$ cat config.mk
export PLATFORM = asap7
export DESIGN_NAME = tx_pattern_gen_flat
export DESIGN_NICKNAME = d
export VERILOG_FILES = /design/src/rtl/tx_pattern_gen_pkg.sv /design/src/rtl/tx_pattern_gen_if.sv /design/src/rtl/tx_tick_gen.sv /design/src/rtl/tx_pattern_gen.sv /design/src/flat_wrapper.sv
export SDC_FILE = /design/constraint.sdc
export NUM_CORES = 1
export LEC_CHECK = 0
export BUFFER_PORTS_ARGS = -buffer_cell BUFx2_ASAP7_75t_R
export CAP_MARGIN = 20
export CORE_MARGIN = 3
export CORE_UTILIZATION = 61
export CORNER = WC
export DETAILED_ROUTE_END_ITERATION = 10
export PLACE_DENSITY = 0.82
export SYNTH_ARGS = -nofsm -noshare
export SYNTH_HDL_FRONTEND = slang
export SYNTH_HIERARCHICAL = 1
export SYNTH_MINIMUM_KEEP_SIZE = 0
export SYNTH_SLANG_ARGS = --single-unit
$ cat constraint.sdc
# times in ps, capacitances in fF
create_clock -name clk -period 840 [get_ports clk]
set_input_delay 126 -clock clk [delete_from_list [all_inputs] [get_ports clk]]
set_output_delay 126 -clock clk [all_outputs]
set_load 3 [all_outputs]
$ cat src/rtl/tx_pattern_gen_pkg.sv
// Shared types and constants for the UART TX test-pattern source.
package tx_test_pkg;

  localparam int unsigned T1S_50MHZ = 50_000_000;

  typedef enum logic [1:0] {
    PAT_FIXED,
    PAT_INCR,
    PAT_WALK1,
    PAT_LFSR
  } tx_pat_mode_e;

  typedef enum logic [1:0] {
    IDLE,
    SEND,
    GAP
  } tx_gen_state_e;

endpackage

$ cat src/rtl/tx_pattern_gen_if.sv
// Request/acknowledge link between the pattern source and a UART TX core.
interface tx_pattern_gen_if #(
  parameter int unsigned DATA_W = 8
);
  logic              tx_en_sig;
  logic [DATA_W-1:0] tx_data;
  logic              tx_done_sig;

  modport master (output tx_en_sig, output tx_data, input tx_done_sig);
  modport slave  (input tx_en_sig, input tx_data, output tx_done_sig);
endinterface

$ cat src/rtl/tx_tick_gen.sv
// Free-running period counter; pulses tick on the last count of each period.
module tx_tick_gen
  import tx_test_pkg::*;
#(
  parameter int unsigned PERIOD_CYCLES = T1S_50MHZ
) (
  input  logic clk,
  input  logic rst_n,
  input  logic enable,
  output logic tick
);

  localparam int unsigned CntW = $clog2(PERIOD_CYCLES);
  localparam logic [CntW-1:0] Last = CntW'(PERIOD_CYCLES - 1);

  logic [CntW-1:0] cnt_q, cnt_d;

  always_comb begin
    tick  = enable && (cnt_q == Last);
    cnt_d = cnt_q + CntW'(1);
    if (!enable || tick) cnt_d = '0;
  end

  always_ff @(posedge clk or negedge rst_n) begin
    if (!rst_n) cnt_q <= '0;
    else        cnt_q <= cnt_d;
  end

endmodule

$ cat src/rtl/tx_pattern_gen.sv
// Periodic burst pattern source for UART bring-up and soak tests, with a done-timeout watchdog.
module tx_pattern_gen
  import tx_test_pkg::*;
#(
  parameter int unsigned       PERIOD_CYCLES  = T1S_50MHZ,
  parameter int unsigned       DATA_W         = 8,
  parameter int unsigned       BURST_LEN      = 1,
  parameter logic [31:0]       SEED           = 32'h31,
  parameter logic [DATA_W-1:0] LFSR_TAPS      = DATA_W'(8'hB8),
  parameter int unsigned       TIMEOUT_CYCLES = 1_000_000
) (
  input  logic                    clk,
  input  logic                    rst_n,
  input  logic                    enable,
  input  tx_pat_mode_e            mode,
  input  logic                    err_clr,
  tx_pattern_gen_if.master        tx,
  output logic                    busy,
  output logic [15:0]             sent_count,
  output logic                    timeout_err
);

  localparam int unsigned WordW = (BURST_LEN > 1) ? $clog2(BURST_LEN) : 1;
  localparam int unsigned WdW   = (TIMEOUT_CYCLES > 2) ? $clog2(TIMEOUT_CYCLES) : 1;
  localparam logic [DATA_W-1:0] One    = DATA_W'(1);
  localparam logic [DATA_W-1:0] SeedW  = DATA_W'(SEED);
  // An all-zero LFSR would lock up, so a zero seed becomes 1.
  localparam logic [DATA_W-1:0] SeedNz = (SeedW == '0) ? One : SeedW;

  function automatic logic [DATA_W-1:0] seed_of(input tx_pat_mode_e m);
    return (m == PAT_WALK1) ? One : (m == PAT_LFSR) ? SeedNz : SeedW;
  endfunction

  function automatic logic [DATA_W-1:0] advance(input tx_pat_mode_e m,
                                                input logic [DATA_W-1:0] p);
    logic [DATA_W-1:0] r;
    unique case (m)
      PAT_INCR:  r = p + One;
      PAT_WALK1: r = (p << 1) | (p >> (DATA_W - 1));
      PAT_LFSR:  r = (p >> 1) ^ (p[0] ? LFSR_TAPS : '0);
      default:   r = p;
    endcase
    return r;
  endfunction

  tx_gen_state_e     state_q, state_d;
  tx_pat_mode_e      mode_q, mode_d;
  logic [DATA_W-1:0] pat_q, pat_d;
  logic [WordW-1:0]  words_q, words_d;
  logic [WdW-1:0]    wd_q, wd_d;
  logic [15:0]       sent_q, sent_d;
  logic              err_q, err_d;
  logic              tick;

  assign busy          = (state_q != IDLE);
  assign tx.tx_en_sig  = (state_q == SEND);
  assign tx.tx_data    = pat_q;
  assign sent_count    = sent_q;
  assign timeout_err   = err_q;

  // Keep the period counter alive until an in-flight burst finishes.
  tx_tick_gen #(
    .PERIOD_CYCLES(PERIOD_CYCLES)
  ) u_tick (
    .clk   (clk),
    .rst_n (rst_n),
    .enable(enable | busy),
    .tick  (tick)
  );

  always_comb begin
    state_d = state_q;
    mode_d  = mode_q;
    pat_d   = pat_q;
    words_d = words_q;
    wd_d    = wd_q;
    sent_d  = sent_q;
    err_d   = err_clr ? 1'b0 : err_q;
    unique case (state_q)
      IDLE: begin
        if (tick) begin
          mode_d  = mode;
          if (mode != mode_q) pat_d = seed_of(mode);
          words_d = WordW'(BURST_LEN - 1);
          wd_d    = '0;
          state_d = SEND;
        end
      end
      SEND: begin
        if (tx.tx_done_sig) begin
          sent_d = sent_q + 16'd1;
          pat_d  = advance(mode_q, pat_q);
          if (words_q != '0) begin
            words_d = words_q - WordW'(1);
            state_d = GAP;
          end else begin
            state_d = IDLE;
          end
        end else if (wd_q == WdW'(TIMEOUT_CYCLES - 1)) begin
          err_d   = 1'b1;
          state_d = IDLE;
        end else begin
          wd_d = wd_q + WdW'(1);
        end
      end
      GAP: begin
        wd_d    = '0;
        state_d = SEND;
      end
      default: state_d = IDLE;
    endcase
  end

  always_ff @(posedge clk or negedge rst_n) begin
    if (!rst_n) begin
      state_q <= IDLE;
      mode_q  <= PAT_FIXED;
      pat_q   <= SeedNz;
      words_q <= '0;
      wd_q    <= '0;
      sent_q  <= '0;
      err_q   <= 1'b0;
    end else begin
      state_q <= state_d;
      mode_q  <= mode_d;
      pat_q   <= pat_d;
      words_q <= words_d;
      wd_q    <= wd_d;
      sent_q  <= sent_d;
      err_q   <= err_d;
    end
  end

endmodule

$ cat src/flat_wrapper.sv
// flat-port wrapper written by rule: the top's interface ports become plain ports
module tx_pattern_gen_flat import tx_test_pkg::*;
#(
  parameter int unsigned       PERIOD_CYCLES  = T1S_50MHZ,
  parameter int unsigned       DATA_W         = 8,
  parameter int unsigned       BURST_LEN      = 1,
  parameter logic [31:0]       SEED           = 32'h31,
  parameter logic [DATA_W-1:0] LFSR_TAPS      = DATA_W'(8'hB8),
  parameter int unsigned       TIMEOUT_CYCLES = 1_000_000
)
  (clk, rst_n, enable, mode, err_clr, busy, sent_count, timeout_err, tx_tx_en_sig, tx_tx_data, tx_tx_done_sig);
  tx_pattern_gen_if #(.DATA_W(DATA_W)) tx_i ();
  input  logic clk;
  input  logic rst_n;
  input  logic enable;
  input  tx_pat_mode_e mode;
  input  logic err_clr;
  output logic busy;
  output logic [15:0] sent_count;
  output logic timeout_err;
  output wire logic [$bits(tx_i.tx_en_sig)-1:0] tx_tx_en_sig;
  output wire logic [$bits(tx_i.tx_data)-1:0] tx_tx_data;
  input wire logic [$bits(tx_i.tx_done_sig)-1:0] tx_tx_done_sig;
  assign tx_tx_en_sig = tx_i.tx_en_sig;
  assign tx_tx_data = tx_i.tx_data;
  assign tx_i.tx_done_sig = tx_tx_done_sig;
  tx_pattern_gen #(.PERIOD_CYCLES(PERIOD_CYCLES), .DATA_W(DATA_W), .BURST_LEN(BURST_LEN), .SEED(SEED), .LFSR_TAPS(LFSR_TAPS), .TIMEOUT_CYCLES(TIMEOUT_CYCLES)) u_core (.clk(clk), .rst_n(rst_n), .enable(enable), .mode(mode), .err_clr(err_clr), .tx(tx_i), .busy(busy), .sent_count(sent_count), .timeout_err(timeout_err));
endmodule
Yosys cells after proc, flatten, opt, wreduce, memory -nomap -nowiden
Index checks and enable logic that the tools add are counted.
{"block": "totals", "ff_bits": 76, "output_inout_bits": 27, "word_cells": 70}
{"block": "classes", "addsub": 5, "eq_ne": 16, "mux": 25, "n_bitwise": 3, "n_reduce_logical": 13}
{"cell": "$mux 20", "count": 3}
{"cell": "$pmux 20 s3", "count": 1}
{"cell": "$mux 8", "count": 4}
{"cell": "$add 26x1->26 const B", "count": 1}
{"cell": "$eq 26x26->1 const B", "count": 1}
{"cell": "$mux 26", "count": 1}
{"cell": "$pmux 8 s3", "count": 1}
{"cell": "$add 20x1->20 const B", "count": 1}
{"cell": "$eq 20x20->1 const B", "count": 1}
{"cell": "$add 16x1->16 const B", "count": 1}
{"cell": "$pmux 8 s2", "count": 1}
{"cell": "$add 8x1->8 const B", "count": 1}
{"cell": "$eq 2x2->1 const B", "count": 4}
{"cell": "$mux 2", "count": 4}
{"cell": "$or 8x1->8", "count": 1}
{"cell": "$xor 7x8->8", "count": 1}
{"cell": "$mux 1", "count": 7}
{"cell": "$mux 6", "count": 1}
{"cell": "$ne 2x1->1 const B", "count": 3}
{"cell": "$pmux 2 s3", "count": 1}
{"cell": "$reduce_and 2->1", "count": 3}
{"cell": "$reduce_and 5->1", "count": 1}
{"cell": "$eq 2x1->1 const B", "count": 2}
{"cell": "$ne 2x2->1 const B", "count": 2}
{"cell": "14 further kinds", "count": 15}

Logic depth before layout (Yosys ltp)
Gate-level depths: netlist of run 1.
{"block": "logic_depth", "depth_word": 5, "mapped_depth": 15, "depth_no_buf": 10}

Cells and area by module
The synthesis of run 1 kept the hierarchy.
{"mod": "tx_pattern_gen", "instances": 1, "cells_per_inst": 304, "area_per_inst_um2": 42.719, "seq_area_each_um2": 18.196}
{"mod": "tx_tick_gen", "instances": 1, "cells_per_inst": 139, "area_per_inst_um2": 20.499, "seq_area_each_um2": 9.856}

Least setup slack after synthesis of run 1
No wires, ideal clock.
{"block": "synth_path", "path_kind": "reg-to-reg", "from": "reg u_core.state_q[0]", "to": "reg u_core.wd_q[4]", "arrival_ps": 698.3, "required_time_ps": 806.7, "setup_slack_ps": 108.5, "path_stages_with_launch": 16, "n_path_buf": 5, "path_cell_list": "DFFASRHQNx1 -> BUFx3 -> INVx1 -> OR2x2 -> BUFx2 -> AND4x1 -> AND4x1 -> AND3x1 -> NAND2x1 -> AND4x1 -> AO32x1 -> BUFx2 -> BUFx3 -> OAI21x1 -> OA211x2 -> BUFx2"}
{"block": "synth_between", "elab_chain_cells": 5}
{"element": "start: declaration", "line_no": "tx_pattern_gen.sv:46", "text": "tx_gen_state_e state_q, state_d;"}
{"element": "start signal: assignment", "line_no": "tx_pattern_gen.sv:124", "text": "state_q <= state_d;"}
{"element": "$reduce_bool 2->1", "line_no": "tx_pattern_gen.sv:55", "text": "assign busy = (state_q != IDLE);"}
{"element": "named net busy", "line_no": "flat_wrapper.sv:18", "text": "output logic busy;"}
{"element": "$or 1x1->1", "line_no": "tx_pattern_gen.sv:67", "text": ".enable(enable | busy),"}
{"element": "$logic_and 1x1->1", "line_no": "tx_tick_gen.sv:19", "text": "tick = enable && (cnt_q == Last);"}
{"element": "named net u_core.tick", "line_no": "tx_pattern_gen.sv:53", "text": "logic tick;"}
{"element": "$ne 2x1->1 (no line)"}
{"element": "$reduce_and 4->1 (no line)"}
{"element": "end signal: assignment", "line_no": "tx_pattern_gen.sv:128", "text": "wd_q <= wd_d;"}
{"element": "end: declaration", "line_no": "tx_pattern_gen.sv:50", "text": "logic [WdW-1:0] wd_q, wd_d;"}
The timed path passes the listed nets, and every way through them passes these cells.
A chain may end at the register's enable or synchronous reset.

Worst setup path in the final report of run 1
{"block": "layout_path", "from": "reg u_core.state_q[0]", "to": "reg u_core.wd_q[8]"}
{"block": "layout_between", "elab_chain_cells": 5}
{"element": "$reduce_bool 2->1", "line_no": "tx_pattern_gen.sv:55"}
{"element": "$or 1x1->1", "line_no": "tx_pattern_gen.sv:67"}
{"element": "$logic_and 1x1->1", "line_no": "tx_tick_gen.sv:19"}
{"element": "named net u_core.tick", "line_no": "tx_pattern_gen.sv:53"}
{"element": "$ne 2x1->1 (no line)"}
{"element": "$reduce_and 4->1 (no line)"}
The timed path passes the listed nets, and every way through them passes these cells.

==> results_dict.tcl, run 1 <==
set metrics [dict create \
    outcome "finished, final reports clean" \
    cts_buffers 9 \
    clkSlewWorstSetupHoldPaths_ps 71 \
    synth_most_common_cell "DFFASRHQNx1" \
    post-route-min-period_ps 765 \
    port_buffers 33 \
    num_rows 36 \
    cp-start-kind "flip-flop" \
    core_area_um2 98.7 \
    firstDrtPassIters 4 \
    grt_pass1_vias 3872 \
    worst_slew_pin_slew_ps 228 \
    synth_comb_area_leader "simple AND/OR/NAND/NOR gates" \
    yosysSeqAreaShare_pct 44.4 \
    slew_viol_final 0 \
    relSlewSlack_pct 28.6 \
    htree_levels 3 \
    drt_iter0_markers 125 \
    synthCells 443 \
    cts.sinks 74 \
    syn_area_um2 63.2 \
    final_antenna_net_count 0 \
    multi_input_area_um2 29.9 \
    initial_utilization_pct 64.1 \
    cp_max_fo 24 \
    synth_common_cells "74 x DFFASRHQNx1, 41 x INVx1, 34 x OAI21x1, 32 x OR3x1, 31 x BUFx2" \
    ys_async_sr_fraction_pct 100 \
    cp.arrival_ps 867 \
    wirelength_mm 1.16 \
    synth-simple-area-share_pct 25.8 \
    syn_area_per_cell_um2 0.143 \
    required_ps 942 \
    ctsHoldBuffers 0 \
    synth.distinct_cells 33 \
    synth_ff_type "DFFASRHQNx1" \
    synth_top_area_share_pct 44.4 \
    rsz0062_at_grt "false" \
    powerDensity_nw_per_um2 1970 \
    final.period_utilization_pct 91.1 \
    cts_setup_buffers 0 \
    grt_first_pass_wirelength_mm 1.91 \
    path_class "flip-flop to flip-flop" \
    post_cts_resize_count 0 \
    hpwl_um 855 \
    vdd.ir_drop.worst_mv 0.831 \
    drc 0 \
    synth-seq-cells 74 \
    seq_area_um2 28.1 \
    synth_xor_area_share_pct 5.33 \
    grt_usage_pct 5.34 \
    skew_ps 12.3 \
    via_count 4293 \
    setup-tns-final_ps 0 \
    routedLengthm2_um 477 \
    die_h_um 16.2 \
    antenna_cells 0 \
    hold_viol_final 0 \
    worstSetupEndpointType "flip-flop" \
    grt_max_degree 47 \
    wl_m4_um 91 \
    cts.path.max_buffers 2 \
    die_w_um 16.2 \
    root_buffer "BUFx2" \
    setup_viol 0 \
    dieArea_um2 262 \
    drive_above_1_share_pct 27.3 \
    routed-wl-m3_um 571 \
    grt_overflow 0 \
    final_nets 526 \
    fmax_mhz 1310 \
    clock_latency_ps 103 \
    max_cap_viol_count 0 \
    yosysWarnings 34 \
    synthToLayoutAreaGrowth_pct 10.4 \
    fin_area_um2 69.8 \
    synth_compound_area_share_pct 16.2 \
    fillCellCount 500 \
    hold_class "primary input to flip-flop" \
    yosysTopAreaCell "DFFASRHQNx1" \
    cts_tree "built" \
    gp_congestion 0.559 \
    p_leak_nw 621 \
    place_area_um2 67.7 \
    synth.area.top_cells "DFFASRHQNx1 44%, OAI21x1 6.3%, OR3x1 4.4%" \
    wl_per_cell_um 1.94 \
    pin_count 34 \
    synth_fa_ha_area_share_pct 0 \
    via_per_inst 7.20 \
]
==> critical path, stage by stage, from the launching register on <==
cell	delay, ps
DFFASRHQNx1	107
INVx1	61
OR2x2	72
AND4x1	51
AND4x1	45
AND3x1	52
NAND2x1	81
AND4x1	56
AO32x1	113
OR3x1	71
OA211x2	52
==> path summary, 6_finish.rpt <==
check	startpoint	endpoint	slack (ps)	cells past startpoint
max in group asynchronous	rst_n	u_core/u_tick/cnt_q[24]$_DFF_PN0_	588	2
worst max-delay path	u_core/state_q[0]$_DFFE_PN0P_	u_core/wd_q[8]$_DFFE_PN0P_	75	10
worst min register to register	u_core/timeout_err$_DFF_PN0_	u_core/timeout_err$_DFF_PN0_	101	2
min in group asynchronous	rst_n	u_core/sent_count[11]$_DFFE_PN0P_	47	1
worst min-delay path	err_clr	u_core/timeout_err$_DFF_PN0_	46	3
worst max register to register	u_core/state_q[0]$_DFFE_PN0P_	u_core/wd_q[8]$_DFFE_PN0P_	75	10
==> through the flow <==
step                setup WS, ps  std cells  hold slack (ps)  total power (W)  utilization [%]
floorplan                    108        515             83.2        0.0000844                -
global placement             103        580              102        0.0000890             68.6
detailed placement          86.4        580              103        0.0000895             68.6
CTS                         76.9        596             43.2         0.000138             70.7
global route                50.2        596             41.9         0.000142             70.7
finish                      74.6        596             46.3         0.000137             70.7
==> cell type report <==
type	instances	share of cell area [%]
clock buffers	9	0.940
clock inverters	7	2.09
inverters	41	2.57
multi-input cells	284	42.9
flip-flops and latches	74	40.2
well taps	72	3.01
tie cells	74	4.64
repair buffers	35	3.68
==> placed cells by master (no fill, tap or decap), drive strengths merged <==
cell type  count
NAND2         23
AND3          29
AO21           9
AND2          19
AO32           6
NOR2           9
OR3           32
OR2           15
OR4           25
AO31           1
OAI21         34
AND4           9
CKINVDC        3
NOR3           1
AOI211         1
DFFASRHQN     74
BUF           44
AO22           2
AOI22          1
OR5           11
OA21           8
INV           45
XOR2           8
OA211         23
NAND3          1
TIEHI         74
XNOR2         13
AOI21          4
==> registers in the layout (all words and copies together), names as in the netlist <==
name and cells:
u_core/tx.tx_data 8, u_core/wd_q 20, u_core/mode_q 2, u_core/state_q 1, u_core/timeout_err 1, u_core/sent_count 16
u_core/u_tick/cnt_q 26
==> power by group <==
part | internal, W | total [W] | switching (W)
Clock | 0.0000144 | 0.0000496 | 0.0000352
Sequential | 0.0000606 | 0.0000661 | 0.00000542
Combinational | 0.00000958 | 0.0000215 | 0.0000114
Total | 0.0000845 | 0.000137 | 0.0000521
==> logic make-up (layout without fill, tap and decap cells) <==
family                    Yosys count  count (layout)
buffers and inverters              83              92
and+or+nand+nor                   174             174
xor gates and xnor gates           21              21
other                               2              74
DFF                                74              74
AOI/OAI and AO/OA                  89              89
==> per-layer routing <==
| metal | vias up | global-route usage [%] | share of wire [%] |
|---|---|---|---|
| M1 | 1618 | - | - |
| M6 | 0 | 0 | 0 |
| M7 | - | 0 | 0 |
| M4 | 19 | 0.963 | 7.9 |
| M2 | 2412 | 13.6 | 41 |
| M3 | 244 | 10.1 | 49 |
| M5 | 0 | 1.28 | 1.4 |
(Power assumes the default switching activity.)
==> inputs of run 2 (changes only) <==
ABC_AREA = 1   (was unset)
CORE_UTILIZATION = 62   (was 61)
HOLD_SLACK_MARGIN = 15.0   (was unset)
PLACE_DENSITY = 0.94   (was 0.82)
==> run 2 against run 1 <==
  * Worst hold slack worse by 3.4 ps
  * Largest power group is now clock
  * Clock power is 4% higher
  * Via count increased by 23%
==> results_dict.tcl, run 2 <==
set metrics [dict create \
    outcome "finished, final reports clean" \
    cts.sinks 74 \
    die_w_um 17.4 \
    num_rows 41 \
    grt_first_pass_wirelength_mm 2.42 \
    synthCells 607 \
    antenna_cells 0 \
    fmax_mhz 1510 \
    cp_top_family "simple AND/OR/NAND/NOR gates" \
    cts_tree "built" \
    power_switching_share_pct 32.3 \
    gp_congestion 0.538 \
    layout_commonest_cell "NOR2x1" \
    via_per_inst 6.64 \
    hpwl_mm 1.13 \
    fin_util_pct 70.2 \
    drt_iter0_markers 97 \
    path_depth 13 \
    crit_chain "INVx4, OR2x2, INVx1, NOR2x1, NAND2x1, OR4x1, NOR2x1, NAND2x2, INVx1, AOI21x1, BUFx5, NAND2x1, OAI21x1" \
    cts.path.max_buffers 2 \
    r2r_start "u_core/state_q[0]$_DFFE_PN0P_" \
    synth.distinct_cells 34 \
    final_nets 716 \
    top_register "u_core/u_tick/cnt_q" \
    hold_viol_final 0 \
    path_class "flip-flop to flip-flop" \
    port_buffers 33 \
    switchingPower_w 0.0000351 \
    syn_area_um2 80.2 \
    yosysTopAreaCell "DFFASRHQNx1" \
    wl_per_cell_um 1.81 \
    skew_ps 6.68 \
    synth_top_area_share_pct 35.0 \
    cp_max_fo 35 \
    reg2reg_depth 13 \
    powerDensity_nw_per_um2 1240 \
    crit_end "u_core/wd_q[2]$_DFFE_PN0P_" \
    drive_above_1_share_pct 21.8 \
    initial_utilization_pct 63.9 \
    synth_ff_type "DFFASRHQNx1" \
    final_antenna_net_count 0 \
    path_buf_inv 4 \
    cp.arrival_ps 720 \
    wirelength_mm 1.44 \
    yosysWarnings 34 \
    r2r-end "u_core/wd_q[2]$_DFFE_PN0P_" \
    firstDrtPassIters 4 \
    slew_viol_final 0 \
    clkSlewWorstSetupHoldPaths_ps 35 \
    die_h_um 17.4 \
    cts_buffers 9 \
    cpPeakStageDelay_ps 158 \
    worst_slew_pin_slew_ps 260 \
    htree_levels 3 \
    yosysSeqAreaShare_pct 35.0 \
    pin_count 34 \
    cts_setup_buffers 0 \
    drc 0 \
    rsz0062_at_grt "false" \
    final_cell_mix "106 x NOR2x1, 82 x NAND2x1, 80 x INVx1, 74 x DFFASRHQNx1, 74 x TIEHIx1" \
    clock_latency_ps 94 \
    synthToLayoutAreaGrowth_pct 9.76 \
    root_buffer "BUFx4" \
    post-route-min-period_ps 662 \
    max_cap_viol_count 0 \
    synth-seq-cells 74 \
    dieArea_um2 302 \
    cp-start-kind "flip-flop" \
    synth_common_cells "106 x NOR2x1, 82 x NAND2x1, 80 x INVx1, 74 x DFFASRHQNx1, 48 x OAI21x1" \
    grt_overflow 0 \
    r2r_setup_slack_ps 178 \
    final.period_utilization_pct 78.8 \
    synth.area.top_cells "DFFASRHQNx1 35%, NOR2x1 12%, NAND2x1 8.9%" \
    required_ps 898 \
    grt_max_degree 52 \
    fillCellCount 622 \
    grt_usage_pct 5.96 \
    setup-tns-final_ps 0 \
    post_cts_resize_count 0 \
    power.share.sequential_pct 46.2 \
    power.share.clock_pct 47.2 \
    largest_reg_flops 26 \
    setup_viol 0 \
    hold_class "primary input to flip-flop" \
    via_count 5286 \
    crit_slowest_cell "DFFASRHQNx1" \
    synth_most_common_cell "NOR2x1" \
    syn_area_per_cell_um2 0.132 \
    worstSetupEndpointType "flip-flop" \
    grt_pass1_vias 5098 \
    core_area_um2 126 \
    ctsHoldBuffers 0 \
    cell_internal_pwr_w 0.0000728 \
    relSlewSlack_pct 18.6 \
    startpoint "u_core/state_q[0]$_DFFE_PN0P_" \
    pwr-share-comb_pct 6.6 \
    ys_async_sr_fraction_pct 100 \
    p_leak_nw 933 \
    vdd.ir_drop.worst_mv 0.698 \
]
[run 2: cell types whose count changed after synthesis, sizes merged, moves of 20 or more]
cell | previous run | this run
NOR2 | 9 | 112
BUF | 42 | 18
AOI21 | 4 | 25
INV | 41 | 85
OR3 | 32 | 4
NAND2 | 23 | 99
XOR2 | 8 | 28
OR4 | 25 | 3
OA211 | 23 | 2
[run 2: stage by stage]
| stage | setup WS, ps | cells | total power (W) | area [um^2] | hold slack (ps) |
|---|---|---|---|---|---|
| 2_1_floorplan | 165 | 679 | 0.0000567 | 83.4 | 78.8 |
| 3_3_place_gp | 198 | 780 | 0.0000589 | 86.5 | 83.8 |
| 3_5_place_dp | 180 | 780 | 0.0000589 | 86.5 | 86.1 |
| 4_1_cts | 178 | 796 | 0.000109 | 88.1 | 40.1 |
| 5_1_grt | 153 | 796 | 0.000112 | 88.1 | 35.2 |
| 6_report | 178 | 796 | 0.000109 | 88.1 | 43.0 |
[run 2: worst min path at each step]
stage / from / end / slack (ps) / cells past startpoint
global placement: u_core/sent_count[4]$_DFFE_PN0P_ / u_core/sent_count[4]$_DFFE_PN0P_ / 84 / 1
floorplan: u_core/timeout_err$_DFF_PN0_ / u_core/timeout_err$_DFF_PN0_ / 79 / 1
global route: err_clr / u_core/timeout_err$_DFF_PN0_ / 35 / 2
finish: err_clr / u_core/timeout_err$_DFF_PN0_ / 43 / 2
detailed placement: u_core/sent_count[4]$_DFFE_PN0P_ / u_core/sent_count[4]$_DFFE_PN0P_ / 86 / 1
CTS: err_clr / u_core/timeout_err$_DFF_PN0_ / 40 / 2
[run 2: final cells by class]
| class | instances | area, um^2 | area share [%] |
|---|---|---|---|
| tie | 74 | 3.24 | 3.68 |
| inverter | 85 | 3.82 | 4.34 |
| clock buffer | 12 | 1.24 | 1.41 |
| timing repair buffer | 37 | 2.76 | 3.13 |
| sequential | 74 | 28.1 | 31.9 |
| tap | 82 | 2.39 | 2.72 |
| multi-input combinational | 428 | 46.2 | 52.5 |
| clock inverter | 4 | 0.321 | 0.364 |
[run 2: power groups by stage]
stage	logic, W	registers [W]	clock network, W
floorplan	0.00000493	0.0000518	0
finish	0.00000724	0.0000503	0.0000514
detailed placement	0.00000710	0.0000518	0
global route	0.00000777	0.0000502	0.0000544
CTS	0.00000712	0.0000503	0.0000512
global placement	0.00000706	0.0000518	0
[run 2: cell families (layout without fill, tap and decap cells)]
kind of cell,Yosys count,count (layout),synth area share (%)
buffers and inverters,103,138,7.29
AND/OR/NAND/NOR,291,291,35.8
flip-flops,74,74,35.0
AO/OA/AOI/OAI,101,101,14.7
XOR/XNOR,36,36,7.20
other,2,74,0.109
[run 2: worst reg2reg max path: cells and delay by family, from the launching register on]
kind,cells,stage delay (ps)
buf+inv,4,183
simple gates,7,241
flops,1,158
compound gates,2,46
[run 2: routing by layer]
layer	share of wire, %	vias up	GRT usage (%)	wire [um]
M7	0	-	0	0
M6	0	0	0	0
M5	1.3	0	1.12	19
M4	11	28	2.27	151
M3	52	323	12.4	753
M2	36	2913	13.0	514
M1	-	2022	-	-
==> inputs of run 3 (changes only) <==
clock period = 690 ps   (was 840 ps; I/O delays follow)
==> run 3 against run 2 <==
  * Clock skew down 0.56 ps
  * Clock power up 33%
  * Critical path depth unchanged
  * Sequential power up 22%
  * Power up 27%
  * Worst hold slack better by 1.1 ps
  * Highest routed layer unchanged
  * First-iteration DRC count up 36%
  * Critical endpoint unchanged
  * Maximum frequency up 11%
  * Final cell count up 0.25%
  * Critical path type unchanged
  * Global-route usage down 0.19 points
  * Routed wire length down 1.7%
  * Register-to-register slack worse by 83 ps
==> results_dict.tcl, run 3 (synthesis results as in run 2) <==
set metrics [dict create \
    outcome "finished, final reports clean" \
    pin_count 34 \
    crit_slowest_cell "DFFASRHQNx1" \
    grt_first_pass_wirelength_mm 2.34 \
    reg2reg_depth 13 \
    wl_per_cell_um 1.77 \
    die_w_um 17.4 \
    post-route-min-period_ps 594 \
    routed-wl-m3_um 738 \
    grt_usage_pct 5.76 \
    slew_viol_final 0 \
    via_per_inst 6.64 \
    wl_m4_um 139 \
    grt_max_degree 49 \
    startpoint "u_core/state_q[0]$_DFFE_PN0P_" \
    setup-tns-final_ps 0 \
    post_cts_resize_count 0 \
    hold_viol_final 0 \
    drc 0 \
    p_leak_nw 942 \
    powerDensity_nw_per_um2 1560 \
    final.period_utilization_pct 86.2 \
    wirelength_mm 1.41 \
    relSlewSlack_pct 26.0 \
    cts.path.max_buffers 2 \
    r2r_setup_slack_ps 96 \
    dieArea_um2 302 \
    setup_viol 0 \
    synthToLayoutAreaGrowth_pct 10.2 \
    hpwl_mm 1.10 \
    gp_congestion 0.549 \
    port_buffers 33 \
    worst_slew_pin_slew_ps 237 \
    top_register "u_core/u_tick/cnt_q" \
    largest_reg_flops 26 \
    antenna_cells 0 \
    final_cell_mix "106 x NOR2x1, 82 x NAND2x1, 80 x INVx1, 74 x DFFASRHQNx1, 74 x TIEHIx1" \
    root_buffer "BUFx4" \
    cts_tree "built" \
    worstSetupEndpointType "flip-flop" \
    grt_overflow 0 \
    via_count 5297 \
    required_ps 749 \
    grt_pass1_vias 5004 \
    ctsHoldBuffers 0 \
    drive_above_1_share_pct 22.1 \
    skew_ps 6.12 \
    min_from "err_clr" \
    core_area_um2 126 \
    layout_commonest_cell "NOR2x1" \
    initial_utilization_pct 63.9 \
    final_nets 719 \
    cp_max_fo 23 \
    clock_latency_ps 93 \
    crit_chain "INVx4, OR2x2, INVx1, NOR2x1, NAND2x1, OR4x1, NOR2x1, NAND2x2, INVx1, AOI21x1, BUFx3, NAND2x1, OAI21x1" \
    crit_end "u_core/wd_q[2]$_DFFE_PN0P_" \
    die_h_um 17.4 \
    firstDrtPassIters 4 \
    cpPeakStageDelay_ps 109 \
    path_class "flip-flop to flip-flop" \
    vdd.ir_drop.worst_mv 1.06 \
    rsz0062_at_grt "false" \
    cp.arrival_ps 654 \
    fmax_mhz 1680 \
    drt_iter0_markers 132 \
    cts.sinks 74 \
    r2r-end "u_core/wd_q[2]$_DFFE_PN0P_" \
    cts_setup_buffers 0 \
    hold_class "primary input to flip-flop" \
    max_cap_viol_count 0 \
    cts_buffers 9 \
    r2r_start "u_core/state_q[0]$_DFFE_PN0P_" \
    final_antenna_net_count 0 \
    routedLengthm2_um 509 \
    path_buf_inv 4 \
    cp_top_family "simple AND/OR/NAND/NOR gates" \
    clkSlewWorstSetupHoldPaths_ps 36 \
    path_depth 13 \
    cp-start-kind "flip-flop" \
    htree_levels 3 \
    num_rows 41 \
    fin_util_pct 70.5 \
]
## run 3: cell types whose count changed in the layout (fill, tap and decap cells not counted), sizes merged
cell and delta:
INV -1, BUF +3
## run 3: power breakdown
| part | total [W] | internal [W] | switching (W) | leakage (nW) |
|---|---|---|---|---|
| combinational | 0.00000868 | 0.00000169 | 0.00000623 | 759 |
| sequential | 0.0000612 | 0.0000606 | 0.000000456 | 153 |
| clock | 0.0000684 | 0.0000325 | 0.0000359 | 29.9 |
## run 3: through the flow
step	instance area (um^2)	cells	hold WS (ps)	worst slack [ps]	total power, W
after floorplan	83.4	679	60.7	14.8	0.0000688
after global placement	86.6	782	84.6	106	0.0000715
after global routing	88.4	798	37.6	70.2	0.000143
after detailed placement	86.6	782	86.8	95.6	0.0000715
final	88.4	798	44.0	95.6	0.000138
after CTS	88.4	797	18.6	101	0.000138
## run 3: cell type report
cell class              count  area [um^2]
clock inverters             3        0.262
inverters                  85         3.82
clock buffers              12         1.47
multi-input cells         428         46.2
tie cells                  74         3.24
fillers                   575         37.1
flip-flops and latches     74         28.1
well taps                  82         2.39
repair buffers             40         2.96
## run 3: worst min-delay path by stage
stage / to / slack [ps] / depth (start not counted)
final: u_core/timeout_err$_DFF_PN0_ / 44 / 3
after global routing: u_core/timeout_err$_DFF_PN0_ / 38 / 3
after CTS: u_core/timeout_err$_DFF_PN0_ / 19 / 2
after detailed placement: u_core/sent_count[4]$_DFFE_PN0P_ / 87 / 1
after global placement: u_core/sent_count[4]$_DFFE_PN0P_ / 85 / 1
after floorplan: u_core/tx.tx_data[0]$_DFFE_PN1P_ / 61 / 0
## run 3: metal layers
layer,part of all wire (%),vias up,track usage [%]
M3,52,298,11.9
M5,1.9,0,1.41
M4,9.8,31,1.84
M6,0,0,0
M7,0,-,0
M2,36,2941,12.7
M1,-,2027,-
## run 3: worst reg2reg max path: stages, from the launching register on
cell and delay [ps]:
DFFASRHQNx1 109, INVx4 17, OR2x2 40, INVx1 17, NOR2x1 17, NAND2x1 28
OR4x1 34, NOR2x1 29, NAND2x2 43, INVx1 38, AOI21x1 30, BUFx3 93
NAND2x1 47, OAI21x1 17
